This run uses the ASAP7 PDK with modified .lib files. The gates' delay, capacitance and power values were changed, so the results differ from those of the original ASAP7. The other PDK files (.lef, .gds, wire RC) are unchanged.

[config.mk]
export PLATFORM = asap7
export DESIGN_NAME = lvds_rx_frame_align
export DESIGN_NICKNAME = d
export VERILOG_FILES = /design/src/rtl/lvds_rx_pkg.sv /design/src/rtl/lvds_rx_lock_sync.sv /design/src/rtl/lvds_rx_frame_align.sv
export SDC_FILE = /design/constraint.sdc
export NUM_CORES = 1
export LEC_CHECK = 0
export ABC_AREA = 1
export BC_NLDM_LIB_FILES = /design/modified/asap7sc7p5t_AO_RVT_FF_nldm_211120.lib /design/modified/asap7sc7p5t_INVBUF_RVT_FF_nldm_220122.lib /design/modified/asap7sc7p5t_OA_RVT_FF_nldm_211120.lib /design/modified/asap7sc7p5t_SIMPLE_RVT_FF_nldm_211120.lib /design/modified/asap7sc7p5t_SEQ_RVT_FF_nldm_220123.lib
export BUFFER_PORTS_ARGS = -buffer_cell BUFx3_ASAP7_75t_R
export CORE_MARGIN = 1.2
export CORE_UTILIZATION = 30
export CORNER = BC
export CTS_CLUSTER_DIAMETER = 15
export DETAILED_ROUTE_END_ITERATION = 6
export GPL_TIMING_DRIVEN = 0
export HOLD_SLACK_MARGIN = 15.0
export PLACE_DENSITY_LB_ADDON = 0.3
export SYNTH_ARGS = -nofsm -noshare
export SYNTH_HDL_FRONTEND = slang
export SYNTH_SLANG_ARGS = --single-unit
export TNS_END_PERCENT = 5
[constraint.sdc]
# times in ps, capacitances in fF
create_clock -name rx_clk -period 230 [get_ports rx_clk]
set_input_delay 11.5 -clock rx_clk [delete_from_list [all_inputs] [get_ports rx_clk]]
set_output_delay 11.5 -clock rx_clk [all_outputs]
set_load 2 [all_outputs]
[src/rtl/lvds_rx_pkg.sv]
// Shared constants and state type for the LVDS receive frame aligner.
package lvds_rx_pkg;

    localparam int unsigned DESER_FACTOR  = 6;
    localparam int unsigned NR_DATA_LANES = 8;
    localparam int unsigned FRAME_LANE    = NR_DATA_LANES;

    typedef enum logic [2:0] {
        ST_IDLE,
        ST_CHECK,
        ST_SLIP,
        ST_SETTLE,
        ST_LOCKED
    } align_state_e;

endpackage

[src/rtl/lvds_rx_lock_sync.sv]
// Two-flop synchronizer bringing the deserializer PLL lock into rx_clk.
module lvds_rx_lock_sync (
    input  logic rx_clk,
    input  logic reset,
    input  logic rx_locked,
    output logic lock_s
);

    logic meta_q;
    logic meta_d;
    logic sync_q;
    logic sync_d;

    // Next values of the synchronizer chain.
    always_comb begin
        meta_d = rx_locked;
        sync_d = meta_q;
    end

    // Synchronizer flops, cleared by reset.
    always_ff @(posedge rx_clk or posedge reset) begin
        if (reset) begin
            meta_q <= 1'b0;
            sync_q <= 1'b0;
        end else begin
            meta_q <= meta_d;
            sync_q <= sync_d;
        end
    end

    assign lock_s = sync_q;

endmodule

[src/rtl/lvds_rx_frame_align.sv]
// Frame-lane word aligner: bit-slips the deserializer until the frame lane
// shows FRAME_PATTERN, then presents the data lanes as valid.
// Optional statistics counters (slip_count, err_count) are built only when
// LVDS_RX_ALIGN_STATS_EN is defined; otherwise both outputs are tied to 0.
module lvds_rx_frame_align #(
    parameter int unsigned               DESER_FACTOR  = lvds_rx_pkg::DESER_FACTOR,
    parameter int unsigned               NR_DATA_LANES = lvds_rx_pkg::NR_DATA_LANES,
    parameter logic [DESER_FACTOR-1:0]   FRAME_PATTERN = 6'b111000,
    parameter int unsigned               MATCH_CNT     = 4,
    parameter int unsigned               SETTLE_CYCLES = 8,
    parameter int unsigned               MAX_ERR       = 3
) (
    input  logic                                         rx_clk,
    input  logic                                         reset,
    input  logic                                         rx_locked,
    input  logic [(NR_DATA_LANES+1)*DESER_FACTOR-1:0]    rx_data,
    output logic                                         rx_data_align,
    output logic [NR_DATA_LANES*DESER_FACTOR-1:0]        data_out,
    output logic                                         data_valid,
    output logic                                         align_fail,
    output logic [7:0]                                   slip_count,
    output logic [15:0]                                  err_count
);

    import lvds_rx_pkg::*;

    localparam int unsigned DW = NR_DATA_LANES * DESER_FACTOR;
    localparam int unsigned MW = $clog2(MATCH_CNT + 1);
    localparam int unsigned EW = $clog2(MAX_ERR + 1);
    localparam int unsigned SW = $clog2(DESER_FACTOR + 1);
    localparam int unsigned CW = $clog2(SETTLE_CYCLES + 2);

    logic                    lock_s;
    logic [DESER_FACTOR-1:0] frame_word;
    logic                    frame_match;

    align_state_e  state_q, state_d;
    logic [MW-1:0] match_cnt_q, match_cnt_d;
    logic [EW-1:0] err_run_q, err_run_d;
    logic [SW-1:0] search_slips_q, search_slips_d;
    logic [CW-1:0] cyc_q, cyc_d;
    logic          align_fail_q, align_fail_d;
    logic          rx_data_align_q, rx_data_align_d;
    logic          data_valid_q, data_valid_d;
    logic [DW-1:0] data_out_q, data_out_d;
    logic          slip_evt;

    lvds_rx_lock_sync u_lock_sync (
        .rx_clk    (rx_clk),
        .reset     (reset),
        .rx_locked (rx_locked),
        .lock_s    (lock_s)
    );

    assign frame_word  = rx_data[NR_DATA_LANES*DESER_FACTOR +: DESER_FACTOR];
    assign frame_match = (frame_word == FRAME_PATTERN);

    // Alignment search/track state machine and its counters.
    always_comb begin
        state_d        = state_q;
        match_cnt_d    = match_cnt_q;
        err_run_d      = err_run_q;
        search_slips_d = search_slips_q;
        cyc_d          = cyc_q;
        align_fail_d   = align_fail_q;
        slip_evt       = 1'b0;

        if (!lock_s) begin
            state_d = ST_IDLE;
        end else begin
            case (state_q)
                ST_IDLE: begin
                    state_d = ST_CHECK;
                end
                ST_CHECK: begin
                    if (frame_match) begin
                        if (match_cnt_q == MW'(MATCH_CNT - 1)) begin
                            state_d = ST_LOCKED;
                        end else begin
                            match_cnt_d = match_cnt_q + MW'(1);
                        end
                    end else begin
                        state_d  = ST_SLIP;
                        slip_evt = 1'b1;
                    end
                end
                ST_SLIP: begin
                    if (cyc_q == CW'(1)) begin
                        state_d = ST_SETTLE;
                    end else begin
                        cyc_d = cyc_q + CW'(1);
                    end
                end
                ST_SETTLE: begin
                    if (cyc_q == CW'(SETTLE_CYCLES - 1)) begin
                        state_d = ST_CHECK;
                    end else begin
                        cyc_d = cyc_q + CW'(1);
                    end
                end
                ST_LOCKED: begin
                    if (frame_match) begin
                        err_run_d = '0;
                    end else if (err_run_q == EW'(MAX_ERR - 1)) begin
                        state_d = ST_CHECK;
                    end else begin
                        err_run_d = err_run_q + EW'(1);
                    end
                end
                default: begin
                    state_d = ST_IDLE;
                end
            endcase
        end

        // Every state change starts its local counters from zero.
        if (state_d != state_q) begin
            cyc_d       = '0;
            match_cnt_d = '0;
            err_run_d   = '0;
        end

        // A successful lock ends the search and clears the failure flag.
        if ((state_d == ST_LOCKED) && (state_q != ST_LOCKED)) begin
            search_slips_d = '0;
            align_fail_d   = 1'b0;
        end

        if (state_d == ST_IDLE) begin
            search_slips_d = '0;
        end

        // A full rotation of slips without lock flags failure; search continues.
        if (slip_evt) begin
            if (search_slips_q == SW'(DESER_FACTOR - 1)) begin
                search_slips_d = '0;
                align_fail_d   = 1'b1;
            end else begin
                search_slips_d = search_slips_q + SW'(1);
            end
        end

        rx_data_align_d = (state_d == ST_SLIP);
        data_valid_d    = (state_d == ST_LOCKED);
        data_out_d      = rx_data[DW-1:0];
    end

    // State, counters and registered outputs.
    always_ff @(posedge rx_clk or posedge reset) begin
        if (reset) begin
            state_q         <= ST_IDLE;
            match_cnt_q     <= '0;
            err_run_q       <= '0;
            search_slips_q  <= '0;
            cyc_q           <= '0;
            align_fail_q    <= 1'b0;
            rx_data_align_q <= 1'b0;
            data_valid_q    <= 1'b0;
            data_out_q      <= '0;
        end else begin
            state_q         <= state_d;
            match_cnt_q     <= match_cnt_d;
            err_run_q       <= err_run_d;
            search_slips_q  <= search_slips_d;
            cyc_q           <= cyc_d;
            align_fail_q    <= align_fail_d;
            rx_data_align_q <= rx_data_align_d;
            data_valid_q    <= data_valid_d;
            data_out_q      <= data_out_d;
        end
    end

    assign rx_data_align = rx_data_align_q;
    assign data_valid    = data_valid_q;
    assign data_out      = data_out_q;
    assign align_fail    = align_fail_q;

`ifdef LVDS_RX_ALIGN_STATS_EN
    logic        err_evt;
    logic [7:0]  slip_count_q, slip_count_d;
    logic [15:0] err_count_q, err_count_d;

    assign err_evt = lock_s && (state_q == ST_LOCKED) && !frame_match;

    // Saturating totals of slips issued and mismatches seen while locked.
    always_comb begin
        slip_count_d = slip_count_q;
        err_count_d  = err_count_q;
        if (slip_evt && (slip_count_q != 8'hFF)) begin
            slip_count_d = slip_count_q + 8'd1;
        end
        if (err_evt && (err_count_q != 16'hFFFF)) begin
            err_count_d = err_count_q + 16'd1;
        end
    end

    // Statistics registers.
    always_ff @(posedge rx_clk or posedge reset) begin
        if (reset) begin
            slip_count_q <= '0;
            err_count_q  <= '0;
        end else begin
            slip_count_q <= slip_count_d;
            err_count_q  <= err_count_d;
        end
    end

    assign slip_count = slip_count_q;
    assign err_count  = err_count_q;
`else
    assign slip_count = '0;
    assign err_count  = '0;
`endif

endmodule

[asap7_excerpts/config.mk]
# Excerpt of asap7/config.mk
# A value set with ?= is a default, which the design's own settings replace.
export DONT_USE_CELLS          = *x1p*_ASAP7* *xp*_ASAP7*
export DONT_USE_CELLS          += SDF* ICG*
export MIN_ROUTING_LAYER       ?= M2
export MIN_CLK_ROUTING_LAYER   ?= M4
export MAX_ROUTING_LAYER       ?= M7
[asap7_excerpts/tech.lef]
# Excerpt of asap7/lef/asap7_tech_1x_201209.lef
LAYER M1
  TYPE ROUTING ;
  DIRECTION VERTICAL ;
  PITCH 0.036 ;
  WIDTH 0.018 ;
END M1
LAYER M2
  TYPE ROUTING ;
  DIRECTION HORIZONTAL ;
  WIDTH 0.018 ;
  PITCH 0.045 0.036 ;
END M2
LAYER M3
  TYPE ROUTING ;
  DIRECTION VERTICAL ;
  PITCH 0.036 ;
  WIDTH 0.018 ;
END M3
LAYER M4
  TYPE ROUTING ;
  DIRECTION HORIZONTAL ;
  PITCH 0.048 ;
  WIDTH 0.024 ;
END M4
LAYER M5
  TYPE ROUTING ;
  DIRECTION VERTICAL ;
  PITCH 0.048 ;
  WIDTH 0.024 ;
END M5
LAYER M6
  TYPE ROUTING ;
  DIRECTION HORIZONTAL ;
  PITCH 0.064 ;
  WIDTH 0.032 ;
END M6
LAYER M7
  TYPE ROUTING ;
  DIRECTION VERTICAL ;
  PITCH 0.064 ;
  WIDTH 0.032 ;
  TYPE ROUTING ;
  DIRECTION VERTICAL ;
END M7
# Excerpt of asap7/lef/asap7sc7p5t_28_R_1x_220121a.lef
SITE asap7sc7p5t
  CLASS CORE ;
  SIZE 0.054 BY 0.270 ;
END asap7sc7p5t
[asap7_excerpts/setRC.tcl]
# Excerpt of asap7/setRC.tcl
# Resistance in kohm and capacitance in fF, per um of wire. Final timing uses extracted values instead.
set_layer_rc -layer M2 -resistance 4.62311E-02 -capacitance 1.84542E-01
set_layer_rc -layer M3 -resistance 3.63251E-02 -capacitance 1.53955E-01
set_layer_rc -layer M4 -resistance 2.03083E-02 -capacitance 1.89434E-01
set_layer_rc -layer M5 -resistance 1.93005E-02 -capacitance 1.71593E-01
set_layer_rc -layer M6 -resistance 1.18619E-02 -capacitance 1.76146E-01
set_layer_rc -layer M7 -resistance 1.25311E-02 -capacitance 1.47030E-01
set_wire_rc -signal -resistance 3.23151E-02 -capacitance 1.73323E-01
set_wire_rc -clock -resistance 5.13971E-02 -capacitance 1.44549E-01
[asap7_excerpts/modified/cells.lib]
/* modified .lib: these are not the original PDK's values */
/* An excerpt, not the whole library; the values are the modified ones that the flow read. It holds,
   for a selection of cell families, the type with the most instances after synthesis of the first
   run. It also covers part of the worst setup path after layout of the first run. Delay tables are
   given for some arcs of that path, cut to the rows and columns near its slews and loads. The other
   tables are samples, cut to their first index points. All files have the units and conditions of
   the first. Everything else is left out. */
/* /design/modified/asap7sc7p5t_AO_RVT_FF_nldm_211120.lib (modified) */
library (asap7sc7p5t_AO_RVT_FF_nldm_211120) {
  delay_model : table_lookup;
  capacitive_load_unit (1,ff);
  leakage_power_unit : "1pW";
  time_unit : "1ps";
  voltage_unit : "1V";
  nom_voltage : 0.77;
  lu_table_template (delay_template_7x7_x1) {
    variable_1 : input_net_transition;
    variable_2 : total_output_net_capacitance;
  }
  cell (AO21x1_ASAP7_75t_R) {
    area : 0.08748;
    leakage_power () {
      value : 46.7486;
    }
    pin (Y) {
      direction : output;
      function : "(A1 * A2) + (B)";
      timing () {
        related_pin : "A1";
        timing_sense : positive_unate;
        timing_type : combinational;
        cell_rise (delay_template_7x7_x1) {
          index_1 ("5, 10, 20");
          index_2 ("0.72, 1.44");
          values ( \
            "20.3041, 24.0497", \
            "21.7498, 25.5016", \
            "24.1435, 27.9639" \
          );
        }
      }
    }
    pin (A1) {
      direction : input;
      capacitance : 0.564207;
    }
    pin (A2) {
      direction : input;
      capacitance : 0.577097;
    }
    pin (B) {
      direction : input;
      capacitance : 0.577361;
    }
  }
}
/* /design/modified/asap7sc7p5t_INVBUF_RVT_FF_nldm_220122.lib (modified) */
library (asap7sc7p5t_INVBUF_RVT_FF_nldm_211120) {
  lu_table_template (delay_template_7x7_x1) {
    variable_1 : input_net_transition;
    variable_2 : total_output_net_capacitance;
  }
  power_lut_template (power_template_7x7_x1) {
    variable_1 : input_transition_time;
    variable_2 : total_output_net_capacitance;
  }
  cell (BUFx2_ASAP7_75t_R) {
    area : 0.0729;
    leakage_power () {
      value : 54.7965;
    }
    pin (Y) {
      direction : output;
      function : "A";
      internal_power () {
        related_pin : "A";
        rise_power (power_template_7x7_x1) {
          index_1 ("5, 10");
          index_2 ("1.44, 2.88");
          values ( \
            "0.223054, 0.233233", \
            "0.216377, 0.225241" \
          );
        }
      }
    }
    pin (A) {
      direction : input;
      capacitance : 0.502027;
    }
  }
  cell (BUFx6f_ASAP7_75t_R) {
    area : 0.1458;
    pin (Y) {
      direction : output;
      function : "A";
      timing () {
        related_pin : "A";
        timing_sense : positive_unate;
        timing_type : combinational;
        cell_fall (delay_template_7x7_x1) {
          index_1 ("5, 10, 20");
          index_2 ("2.88, 5.76, 11.52");
          values ( \
            "13.9945, 15.9516, 19.2404", \
            "16.0381, 17.9809, 21.294", \
            "19.7287, 21.7016, 24.954" \
          );
        }
      }
    }
    pin (A) {
      direction : input;
      capacitance : 1.15985;
    }
  }
  cell (INVx1_ASAP7_75t_R) {
    area : 0.04374;
    leakage_power () {
      value : 12.3942;
    }
    pin (Y) {
      direction : output;
      function : "!A";
      timing () {
        related_pin : "A";
        timing_sense : negative_unate;
        timing_type : combinational;
        cell_rise (delay_template_7x7_x1) {
          index_1 ("5, 10");
          index_2 ("0.72, 1.44, 2.88");
          values ( \
            "4.83918, 6.67921, 10.2823", \
            "6.21629, 8.24607, 11.8329" \
          );
        }
      }
      internal_power () {
        related_pin : "A";
        rise_power (power_template_7x7_x1) {
          index_1 ("5, 10");
          index_2 ("0.72, 1.44, 2.88");
          values ( \
            "0.120208, 0.123803, 0.126753", \
            "0.115739, 0.117903, 0.120093" \
          );
        }
      }
    }
    pin (A) {
      direction : input;
      capacitance : 0.752088;
    }
  }
}
/* /design/modified/asap7sc7p5t_OA_RVT_FF_nldm_211120.lib (modified) */
library (asap7sc7p5t_OA_RVT_FF_nldm_211120) {
  lu_table_template (delay_template_7x7_x1) {
    variable_1 : input_net_transition;
    variable_2 : total_output_net_capacitance;
  }
  cell (OAI21x1_ASAP7_75t_R) {
    area : 0.11664;
    leakage_power () {
      value : 70.5124;
    }
    pin (Y) {
      direction : output;
      function : "(!A1 * !A2) + (!B)";
      timing () {
        related_pin : "A2";
        timing_sense : negative_unate;
        timing_type : combinational;
        cell_rise (delay_template_7x7_x1) {
          index_1 ("10, 20, 40");
          index_2 ("1.44, 2.88, 5.76");
          values ( \
            "10.9155, 14.6998, 22.1891", \
            "13.0538, 17.145, 24.671", \
            "16.2447, 20.985, 29.3699" \
          );
        }
      }
    }
    pin (A1) {
      direction : input;
      capacitance : 1.21443;
    }
    pin (A2) {
      direction : input;
      capacitance : 1.05734;
    }
    pin (B) {
      direction : input;
      capacitance : 1.35131;
    }
  }
}
/* /design/modified/asap7sc7p5t_SIMPLE_RVT_FF_nldm_211120.lib (modified) */
library (asap7sc7p5t_SIMPLE_RVT_FF_nldm_250407) {
  lu_table_template (delay_template_7x7) {
    variable_1 : input_net_transition;
    variable_2 : total_output_net_capacitance;
  }
  cell (AND3x1_ASAP7_75t_R) {
    area : 0.08748;
    cell_leakage_power : 28.3722;
    leakage_power () {
      value : 28.3722;
    }
    pin (Y) {
      direction : output;
      function : "(A * B * C)";
    }
    pin (A) {
      direction : input;
      capacitance : 0.666388;
    }
    pin (B) {
      direction : input;
      capacitance : 0.624696;
    }
    pin (C) {
      direction : input;
      capacitance : 0.658325;
    }
  }
  cell (AND3x4_ASAP7_75t_R) {
    area : 0.20412;
    pin (Y) {
      direction : output;
      function : "(A * B * C)";
      timing () {
        related_pin : "B";
        timing_sense : positive_unate;
        timing_type : combinational;
        cell_fall (delay_template_7x7) {
          index_1 ("40, 80, 160");
          index_2 ("2.88, 5.76");
          values ( \
            "36.3265, 39.435", \
            "47.0411, 50.4133", \
            "62.449, 66.2684" \
          );
        }
      }
    }
    pin (A) {
      direction : input;
      capacitance : 1.10697;
    }
    pin (B) {
      direction : input;
      capacitance : 1.06152;
    }
    pin (C) {
      direction : input;
      capacitance : 1.09771;
    }
  }
  cell (NAND2x1_ASAP7_75t_R) {
    area : 0.08748;
    cell_leakage_power : 39.4323;
    leakage_power () {
      value : 39.4323;
    }
    pin (Y) {
      direction : output;
      function : "(!A) + (!B)";
    }
    pin (A) {
      direction : input;
      capacitance : 0.992662;
    }
    pin (B) {
      direction : input;
      capacitance : 0.994106;
    }
  }
  cell (NAND2x2_ASAP7_75t_R) {
    area : 0.1458;
    pin (Y) {
      direction : output;
      function : "(!A) + (!B)";
      timing () {
        related_pin : "B";
        timing_sense : negative_unate;
        timing_type : combinational;
        cell_rise (delay_template_7x7) {
          index_1 ("10, 20");
          index_2 ("1.44, 2.88");
          values ( \
            "12.3598, 15.6654", \
            "15.8657, 20.2251" \
          );
        }
      }
    }
    pin (A) {
      direction : input;
      capacitance : 1.93116;
    }
    pin (B) {
      direction : input;
      capacitance : 2.04402;
    }
  }
  cell (NOR2x1_ASAP7_75t_R) {
    area : 0.08748;
    pin (Y) {
      direction : output;
      function : "(!A * !B)";
      timing () {
        related_pin : "B";
        timing_sense : negative_unate;
        timing_type : combinational;
        cell_fall (delay_template_7x7) {
          index_1 ("10, 20");
          index_2 ("0.72, 1.44");
          values ( \
            "9.43467, 12.0662", \
            "11.7177, 15.1972" \
          );
        }
      }
    }
    pin (A) {
      direction : input;
      capacitance : 1.14391;
    }
    pin (B) {
      direction : input;
      capacitance : 1.1594;
    }
  }
  cell (NOR3x1_ASAP7_75t_R) {
    area : 0.16038;
    cell_leakage_power : 34.4256;
    leakage_power () {
      value : 34.4256;
    }
    pin (Y) {
      direction : output;
      function : "(!A * !B * !C)";
    }
    pin (A) {
      direction : input;
      capacitance : 1.50699;
    }
    pin (B) {
      direction : input;
      capacitance : 1.46631;
    }
    pin (C) {
      direction : input;
      capacitance : 1.42506;
    }
  }
  cell (OR4x1_ASAP7_75t_R) {
    area : 0.10206;
    cell_leakage_power : 44.3886;
    leakage_power () {
      value : 44.3886;
    }
    pin (Y) {
      direction : output;
      function : "(A) + (B) + (C) + (D)";
      timing () {
        related_pin : "A";
        timing_sense : positive_unate;
        timing_type : combinational;
        cell_rise (delay_template_7x7) {
          index_1 ("5, 10");
          index_2 ("0.72, 1.44");
          values ( \
            "17.3189, 20.8947", \
            "19.7934, 23.3736" \
          );
        }
      }
    }
    pin (A) {
      direction : input;
      capacitance : 0.584668;
    }
    pin (B) {
      direction : input;
      capacitance : 0.546144;
    }
    pin (C) {
      direction : input;
      capacitance : 0.544977;
    }
    pin (D) {
      direction : input;
      capacitance : 0.561094;
    }
  }
  cell (TIEHIx1_ASAP7_75t_R) {
    area : 0.04374;
    cell_leakage_power : 0.484314;
    leakage_power () {
      value : 0.484314;
    }
    pin (H) {
      direction : output;
      function : "1";
    }
  }
  cell (XOR2x2_ASAP7_75t_R) {
    area : 0.16038;
    cell_leakage_power : 96.2092;
    leakage_power () {
      value : 96.2092;
    }
    pin (Y) {
      direction : output;
      function : "(A * !B) + (!A * B)";
      timing () {
        related_pin : "A";
        timing_sense : non_unate;
        timing_type : combinational;
        cell_rise (delay_template_7x7) {
          index_1 ("5, 10, 20");
          index_2 ("1.44, 2.88, 5.76");
          values ( \
            "25.818, 28.7075, 33.6262", \
            "27.458, 30.3521, 35.2698", \
            "30.3102, 33.2067, 38.1275" \
          );
        }
      }
    }
    pin (A) {
      direction : input;
      capacitance : 0.955993;
    }
    pin (B) {
      direction : input;
      capacitance : 1.03847;
    }
  }
}
/* /design/modified/asap7sc7p5t_SEQ_RVT_FF_nldm_220123.lib (modified) */
library (asap7sc7p5t_SEQ_RVT_FF_nldm_220123) {
  lu_table_template (delay_template_7x7) {
    variable_1 : input_net_transition;
    variable_2 : total_output_net_capacitance;
  }
  power_lut_template (passive_power_template_7x1) {
    variable_1 : input_transition_time;
  }
  cell (DFFASRHQNx1_ASAP7_75t_R) {
    area : 0.37908;
    leakage_power () {
      value : 129.656;
    }
    pin (QN) {
      direction : output;
      function : "IQN";
      timing () {
        related_pin : "CLK";
        timing_sense : non_unate;
        timing_type : rising_edge;
        cell_fall (delay_template_7x7) {
          index_1 ("10, 20, 40");
          index_2 ("1.44, 2.88, 5.76");
          values ( \
            "47.0152, 54.0898, 64.8759", \
            "50.1468, 57.231, 68.0176", \
            "54.7912, 61.8651, 72.6604" \
          );
        }
      }
    }
    pin (CLK) {
      direction : input;
      capacitance : 0.588688;
      internal_power () {
        when : "(!D * !RESETN * !SETN * !QN)";
        rise_power (passive_power_template_7x1) {
          index_1 ("5, 10");
          values ( \
            "0.190665, 0.187906" \
          );
        }
      }
    }
    pin (D) {
      direction : input;
      capacitance : 0.729412;
    }
    pin (RESETN) {
      direction : input;
      capacitance : 0.939404;
    }
    pin (SETN) {
      direction : input;
      capacitance : 1.36242;
    }
    ff (IQN,IQNN) {
      clear : "!SETN";
      clocked_on : "CLK";
      next_state : "!D";
      preset : "!RESETN";
    }
  }
}
The following results are with the modified .lib, not the original.
The excerpt's cells in the synthesized netlist of the first run.
Cells by type: INVx1 (count 73, area 3.193 um^2); DFFASRHQNx1 (count 67, area 25.398 um^2); BUFx2 (count 25, area 1.822 um^2); OAI21x1 (count 12, area 1.400 um^2); NOR3x1 (count 10, area 1.604 um^2); XOR2x2 (count 10, area 1.604 um^2); AND3x1 (count 9, area 0.787 um^2); NAND2x1 (count 8, area 0.700 um^2); NOR2x1 (count 8, area 0.700 um^2); AO21x1 (count 6, area 0.525 um^2); BUFx6f (count 3, area 0.437 um^2); AND3x4 (count 1, area 0.204 um^2); NAND2x2 (count 1, area 0.146 um^2); OR4x1 (count 1, area 0.102 um^2); TIEHIx1 (count 1, area 0.044 um^2); types not in the excerpt (8) (count 13, area 1.210 um^2); all cells (count 248, area 39.876 um^2).

Slew, load and delay along the final worst setup path of the first run. With extracted wires. A load is pins plus wire; the timer also models wire resistance, so a delay can differ from the table's value at that load.

Kind: register -> register. Clock arrival at the launching flip-flop: 55.9 ps.

Arcs: DFFASRHQNx1 (pins CLK->QN, edge in and out rise->fall, wire delay to the input 0.0 ps, input transition 20.9 ps, fanout 4, output load 5.16 fF, arc delay 65.5 ps); AND3x4 (pins B->Y, edge in and out fall->fall, wire delay to the input 0.8 ps, input transition 44.6 ps, fanout 4, output load 4.49 fF, arc delay 39.2 ps); NAND2x2 (pins B->Y, edge in and out fall->rise, wire delay to the input 0.3 ps, input transition 14.1 ps, fanout 1, output load 1.25 fF, arc delay 13.3 ps); NOR2x1 (pins B->Y, edge in and out rise->fall, wire delay to the input 0.1 ps, input transition 18.8 ps, fanout 1, output load 1.21 fF, arc delay 13.7 ps); OAI21x1 (pins A2->Y, edge in and out fall->rise, wire delay to the input 0.1 ps, input transition 28.1 ps, fanout 4, output load 3.38 fF, arc delay 19.9 ps); AND2x2 (pins A->Y, edge in and out rise->rise, wire delay to the input 0.5 ps, input transition 28.4 ps, fanout 1, output load 1.13 fF, arc delay 21.8 ps); OAI21x1 (pins A2->Y, edge in and out rise->fall, wire delay to the input 0.1 ps, input transition 9.5 ps, fanout 2, output load 2.55 fF, arc delay 10.9 ps); BUFx6f (pins A->Y, edge in and out fall->fall, wire delay to the input 0.2 ps, input transition 18.4 ps, fanout 5, output load 8.66 fF, arc delay 22.2 ps); NOR3x1 (pins B->Y, edge in and out fall->rise, wire delay to the input 1.1 ps, input transition 14.6 ps, fanout 1, output load 1.14 fF, arc delay 15.1 ps).

Arrival time: 280.8 ps. Required time: 270.3 ps. Slack: -10.5 ps.

The following results are with the modified .lib, not the original.
==> flow_summary.ini, run 1 <==
[outcome]
status = finished, violations left
violations = negative setup slack

[sta]
setup_ws_ps = -10.50
max_freq_mhz = 4158
post-route-period-util_pct = 104.6
rsz0062_at_grt = yes
tightest_slew_ps = 122.3
hold_violations = 0
maxSlewHeadroom_pct = 61.78
fin_skew_ps = 3.006
finalSetupViolCount = 13
layout_min_cycle_time_ps = 240.5
drv_slew = 0

[routing]
wl_m2_um = 331
routed_wl_um = 1056
routed_via_density = 4.644
drc = 0
ant_nets = 0
drt-initial-drc-count = 38
drt_pass1_iterations = 4
wl_m4_um = 101
m3WireLength_um = 545
dr_total_vias = 3729
avgRoutedWirePerCell_um = 1.315

[global_routing]
grt_start_max_net_pins = 40
gr-total-overflow = 0
grt_pass1_wl_um = 1414
track_usage_pct = 5.764
grt_pass1_vias = 3272

[setup_path]
r2r_slack_ps = -11
required_ps = 270
cp-end-kind = register
cp-start-kind = register
path_class = reg -> reg
critPathMaxFanout = 5
arrival_ps = 281

[floorplanning]
fp-row-count = 42
core_um2 = 129.8
ios = 132
die_y_um = 13.93
floorplan.initialDensity_pct = 30.72
die_x_um = 13.93
die_area_um2 = 194.0

[clock_tree]
h-tree-depth = 3
ctsRootBufferMaster = BUFx4
clk_latency_ps = 56
clkTransAtPathRegs_ps = 21
cts_tree = built
cts_sinks = 67
cts_max_path_buffers = 2
numCtsBuffers = 9

[min_path]
hold_class = in -> async

[synthesis]
yosysTopAreaCell = DFFASRHQNx1
yosysSeqAreaShare_pct = 63.69
postSynthCellCount = 248
synth_area_leaders = DFFASRHQNx1 64%, INVx1 8.0%, BUFx2 4.6%
synth.avg_cell_area_um2 = 0.1608
yosys_warnings = 1
syn_area_um2 = 39.88
ys_ff_latch = 67
synth_cell_types = 23
synth_top_cell_area_share_pct = 63.69

[power_and_ir_drop]
p_leak_nw = 24.39
max-vdd-ir-drop_mv = 6.238
cellPowerDensity_nw_per_um2 = 13520
finalPower_mw = 1.049

[run]
max_cap_violations = 0

[final_layout]
drive_gt1_share_pct = 60.50
regArea_um2 = 25.40
diodes = 0
fin_nets = 771
multi_input_area_um2 = 9.069
area_growth_pct = 94.55
nFillCells = 624

[place]
io_buffers = 107
preCtsSetupSlack_ps = -21.85
place_congestion = 0.5166
hpwl_um = 608.8
-- sequential cells by signal (all words and copies together), names as in the netlist --
name,cells
match_cnt_q,3
u_lock_sync.meta_q,1
cyc_q,4
data_out,48
u_lock_sync.lock_s,1
search_slips_q,3
align_fail,1
state_q,2
err_run_q,2
rx_data_align,1
data_valid,1
-- per-layer routing --
layer  part of all wire [%]  track usage, %  vias up
M1                        -               -     1528
M2                       31           10.65     1906
M3                       52           11.40      216
M4                      9.6           3.474       79
M5                      7.3           2.949        0
M6                        0               0        0
M7                        0               0        -
-- stage by stage --
stage | std cells | instance area [um^2] | TNS, ps | utilization, % | hold WS [ps]
after CTS | 668 | 67.74 | -121.5 | 52.18 | -22.58
after detailed placement | 529 | 55.99 | -192.5 | 43.13 | 12.78
after global routing | 803 | 77.58 | -213.6 | 59.76 | 16.94
final | 803 | 77.58 | -103.7 | 59.76 | 14.96
after floorplan | 337 | 43.84 | -51.86 | - | 0.3316
after global placement | 528 | 55.65 | -191.2 | 42.87 | 12.76
-- worst max-delay path, stage by stage (launching register included) --
cell and delay [ps]:
DFFASRHQNx1 66, AND3x4 39, NAND2x2 13, NOR2x1 14, OAI21x1 20, AND2x2 22
OAI21x1 11, BUFx6f 22, NOR3x1 15
-- final cells by class --
type | instances | share of cell area, %
tie | 91 | 5.131
clock buffer | 14 | 3.026
timing repair buffer | 365 | 36.85
buffer | 28 | 2.913
tap | 84 | 3.157
multi-input combinational | 77 | 11.69
inverter | 75 | 4.304
clock inverter | 2 | 0.1879
sequential | 67 | 32.74
-- power by group --
group          leakage (nW)  internal [mW]  total (mW)  switching (mW)
Combinational          17.8          0.191       0.372           0.181
Sequential             5.23          0.209       0.228          0.0186
Clock                  1.37          0.275       0.449           0.174
Total                  24.4          0.675        1.05           0.374
-- placed cells by master (no fill, tap or decap) --
| master | count |
|---|---|
| BUFx24 | 2 |
| NOR2x2 | 1 |
| AND4x1 | 1 |
| BUFx4 | 9 |
| AO21x1 | 5 |
| BUFx16f | 1 |
| NOR3x1 | 10 |
| OA21x2 | 2 |
| NOR2x1 | 8 |
| OR2x2 | 1 |
| AND2x2 | 4 |
| OAI21x1 | 12 |
| BUFx3 | 115 |
| NAND2x2 | 2 |
| XOR2x2 | 10 |
| XOR2x1 | 1 |
| TIELOx1 | 24 |
| INVx2 | 5 |
| DFFASRHQNx1 | 67 |
| AO21x2 | 1 |
| BUFx12 | 2 |
| BUFx6f | 4 |
| TIEHIx1 | 67 |
| BUFx2 | 274 |
| INVx4 | 1 |
| AND3x1 | 9 |
| OR4x1 | 1 |
| NAND2x1 | 7 |
| AND3x4 | 1 |
| INVx1 | 71 |
| NAND3x1 | 1 |
-- cells in the mapped netlist --
cell type and instances:
INVx1 73, TIEHIx1 1, OR4x1 1, TIELOx1 1
AND4x1 1, AND2x2 4, NAND2x2 1, DFFASRHQNx1 67
NOR2x1 8, AND3x1 9, NOR3x1 10, AO21x1 6
INVx2 2, BUFx2 25, OR2x2 1, BUFx6f 3
OA21x2 2, NAND2x1 8, AND3x4 1, NOR2x2 1
OAI21x1 12, XOR2x2 10, NAND3x1 1
-- cells by family (layout without fill, tap and decap cells) --
group	after synthesis	in the layout	share of synthesized area, %
buf+inv	103	484	13.97
flops	67	67	63.69
simple gates	46	46	12.76
compound gates	20	20	5.338
xor+xnor	10	11	4.022
other cells	2	91	0.2194
-- path summary, 6_finish.rpt --
kind                                         start            endpoint  cells after the start
max in group asynchronous                    reset        data_out[33]                      6
worst max-delay path                    state_q[1]        err_run_q[0]                      8
worst max register to register          state_q[1]        err_run_q[0]                      8
worst min register to register  u_lock_sync.meta_q  u_lock_sync.lock_s                      1
min in group rx_clk                    rx_data[40]        data_out[40]                      6
worst min-delay path                         reset        data_out[29]                      6
-- what timing repair did --
item,CTS,global route
hold buffers,114,135
cloned,2,0
endpoints found under the hold margin,77,45
pin swaps,5,4
setup buffers,7,0
gates resized for setup,3,0
endpoints found under the setup margin,12,14
Note: power is estimated with default switching activity, not from simulation.
==> run 2, diff against run 1 <==
- HOLD_SLACK_MARGIN: 15.0 -> unset
- SETUP_SLACK_MARGIN: unset -> 20.0
The following results are with the modified .lib, not the original.
==> run 2 against run 1 <==
Compared with the run above: the flow still finishes with violations (negative setup slack); critical path depth unchanged; sequential power about the same; via count down 6.2%; first-iteration DRC count up 5.3%; combinational power down 5%; power down 1.8%; utilization down 2.8 points; wire length down 6.3%; die area unchanged; worst setup slack worse by 0.10 ps; cell count down 6.1%; global-route usage about the same; critical path type unchanged; critical endpoint unchanged.
==> flow_summary.ini, run 2 (synthesis gave the netlist of run 1 again) <==
[outcome]
status = finished, violations left
violations = negative setup slack

[sta]
maxSlewHeadroom_pct = 72.13
post-route-period-util_pct = 104.6
setup_ws_ps = -10.60
max_freq_mhz = 4156
fin_skew_ps = 2.988
hold_ws_ps = 9.021
hold_violations = 0
tightest_slew_ps = 89.19
finalSetupViolCount = 12
layout_min_cycle_time_ps = 240.6
rsz0062_at_grt = yes
drv_slew = 0

[place]
hpwl_um = 608.8
dp_cells = 529
place_congestion = 0.5166
place_area_um2 = 55.99
io_buffers = 107

[floorplanning]
floorplan.initialDensity_pct = 30.72
die_y_um = 13.93
core_um2 = 129.8
die_x_um = 13.93
die_area_um2 = 194.0
fp-row-count = 42
ios = 132

[clock_tree]
h-tree-depth = 3
ctsRootBufferMaster = BUFx4
clkTransAtPathRegs_ps = 22
cts_sinks = 67
clk_latency_ps = 56
cts_tree = built
numCtsBuffers = 9
cts_max_path_buffers = 2

[final_layout]
largest_reg_flops = 48
diodes = 0
final_common_cell = BUFx2
nFillCells = 628
final_cell_mix = 225 x BUFx2, 115 x BUFx3, 71 x INVx1
final-instance-count-excl-fill = 754
postLayoutCellArea_um2 = 74.01
drive_gt1_share_pct = 57.61
fin_nets = 722
area_growth_pct = 85.60

[power_and_ir_drop]
power_frac_seq_pct = 22.1
pwr-share-comb_pct = 34.4
power_frac_clock_pct = 43.5
max-vdd-ir-drop_mv = 6.270
cellPowerDensity_nw_per_um2 = 13920
swShare_pct = 35.82
p_leak_nw = 23.04
internal_power_mw = 0.6611
switching_power_mw = 0.3690

[setup_path]
required_ps = 270
rr_worst_depth = 8
r2r_slack_ps = -11
r2r-start = state_q[1]
cp-start-kind = register
path_class = reg -> reg
arrival_ps = 281
critPathMaxFanout = 5
cp-end-kind = register
reg2reg_to = err_run_q[0]

[routing]
routed_via_density = 4.637
dr_total_vias = 3496
drt_pass1_iterations = 4
drt-initial-drc-count = 40
avgRoutedWirePerCell_um = 1.312
ant_nets = 0
routed_wl_um = 989
drc = 0

[run]
max_cap_violations = 0

[min_path]
hold_depth = 5
hold_start = rx_data[10]
hold_path_end = data_out[10]
hold_class = in -> reg

[global_routing]
grt_pass1_wl_um = 1406
grt_pass1_vias = 3241
grt_start_max_net_pins = 40
track_usage_pct = 5.731
gr-total-overflow = 0
==> run 2: changes by cell type in the layout (fill, tap and decap cells not counted) <==
| cell | delta |
|---|---|
| BUFx2 | -49 |
==> run 2: routing by layer <==
metal | GRT usage (%) | wire length [um] | up-vias | part of all wire (%)
M7 | 0 | 0 | - | 0
M1 | - | - | 1430 | -
M2 | 10.76 | 325 | 1796 | 33
M6 | 0 | 0 | 0 | 0
M4 | 3.433 | 86 | 77 | 8.7
M3 | 11.20 | 508 | 193 | 51
M5 | 2.949 | 68 | 0 | 6.9
==> run 2: what timing repair did <==
action	4_1_cts	5_1_grt
setup buffers	7	0
hold buffers	112	88
setup endpoints to repair	14	15
hold endpoints to repair	77	44
pin swaps	6	3
cloned	2	0
gates resized for setup	3	0
==> run 2: worst max-delay path by stage <==
| stage | startpoint | endpoint | slack (ps) | cells past startpoint |
|---|---|---|---|---|
| CTS | state_q[1] | err_run_q[0] | -12 | 8 |
| detailed placement | state_q[1] | err_run_q[0] | -22 | 7 |
| global placement | state_q[1] | err_run_q[1] | -22 | 7 |
| global route | state_q[1] | err_run_q[0] | -21 | 8 |
| floorplan | state_q[1] | cyc_q[0] | -6 | 9 |
| finish | state_q[1] | err_run_q[0] | -11 | 8 |
==> run 2: layout make-up <==
type                    instances  area [um^2]  area share [%]
clock inverters                 2       0.1458          0.1970
clock buffers                  14        2.347           3.172
tie cells                      91        3.980           5.378
repair buffers                316        25.02           33.81
inverters                      75        3.339           4.511
multi-input cells              77        9.069           12.25
plain buffers                  28        2.260           3.054
well taps                      84        2.449           3.310
flip-flops and latches         67        25.40           34.32
==> run 2: worst max-delay path: stages (launching register included) <==
cell and delay, ps:
DFFASRHQNx1 66, AND3x4 39, NAND2x2 13, NOR2x1 14, OAI21x1 20, AND2x2 22, OAI21x1 11, BUFx6f 22
NOR3x1 15
==> run 2: through the flow <==
stage	total power [mW]	util (%)	setup slack (ps)	setup TNS, ps
2_1_floorplan	0.4160	-	-5.762	-51.86
4_1_cts	1.008	52.07	-12.45	-121.5
3_3_place_gp	0.4858	42.87	-21.53	-191.2
3_5_place_dp	0.4904	43.13	-21.85	-192.5
5_1_grt	1.071	57.01	-20.54	-222.2
6_report	1.030	57.01	-10.60	-102.0
==> run 2: power groups by stage <==
stage / combinational [mW] / sequential [mW] / clock, mW
4_1_cts: 0.322 / 0.228 / 0.459
6_report: 0.354 / 0.228 / 0.448
3_3_place_gp: 0.251 / 0.235 / 0
3_5_place_dp: 0.257 / 0.234 / 0
5_1_grt: 0.371 / 0.229 / 0.471
2_1_floorplan: 0.183 / 0.233 / 0
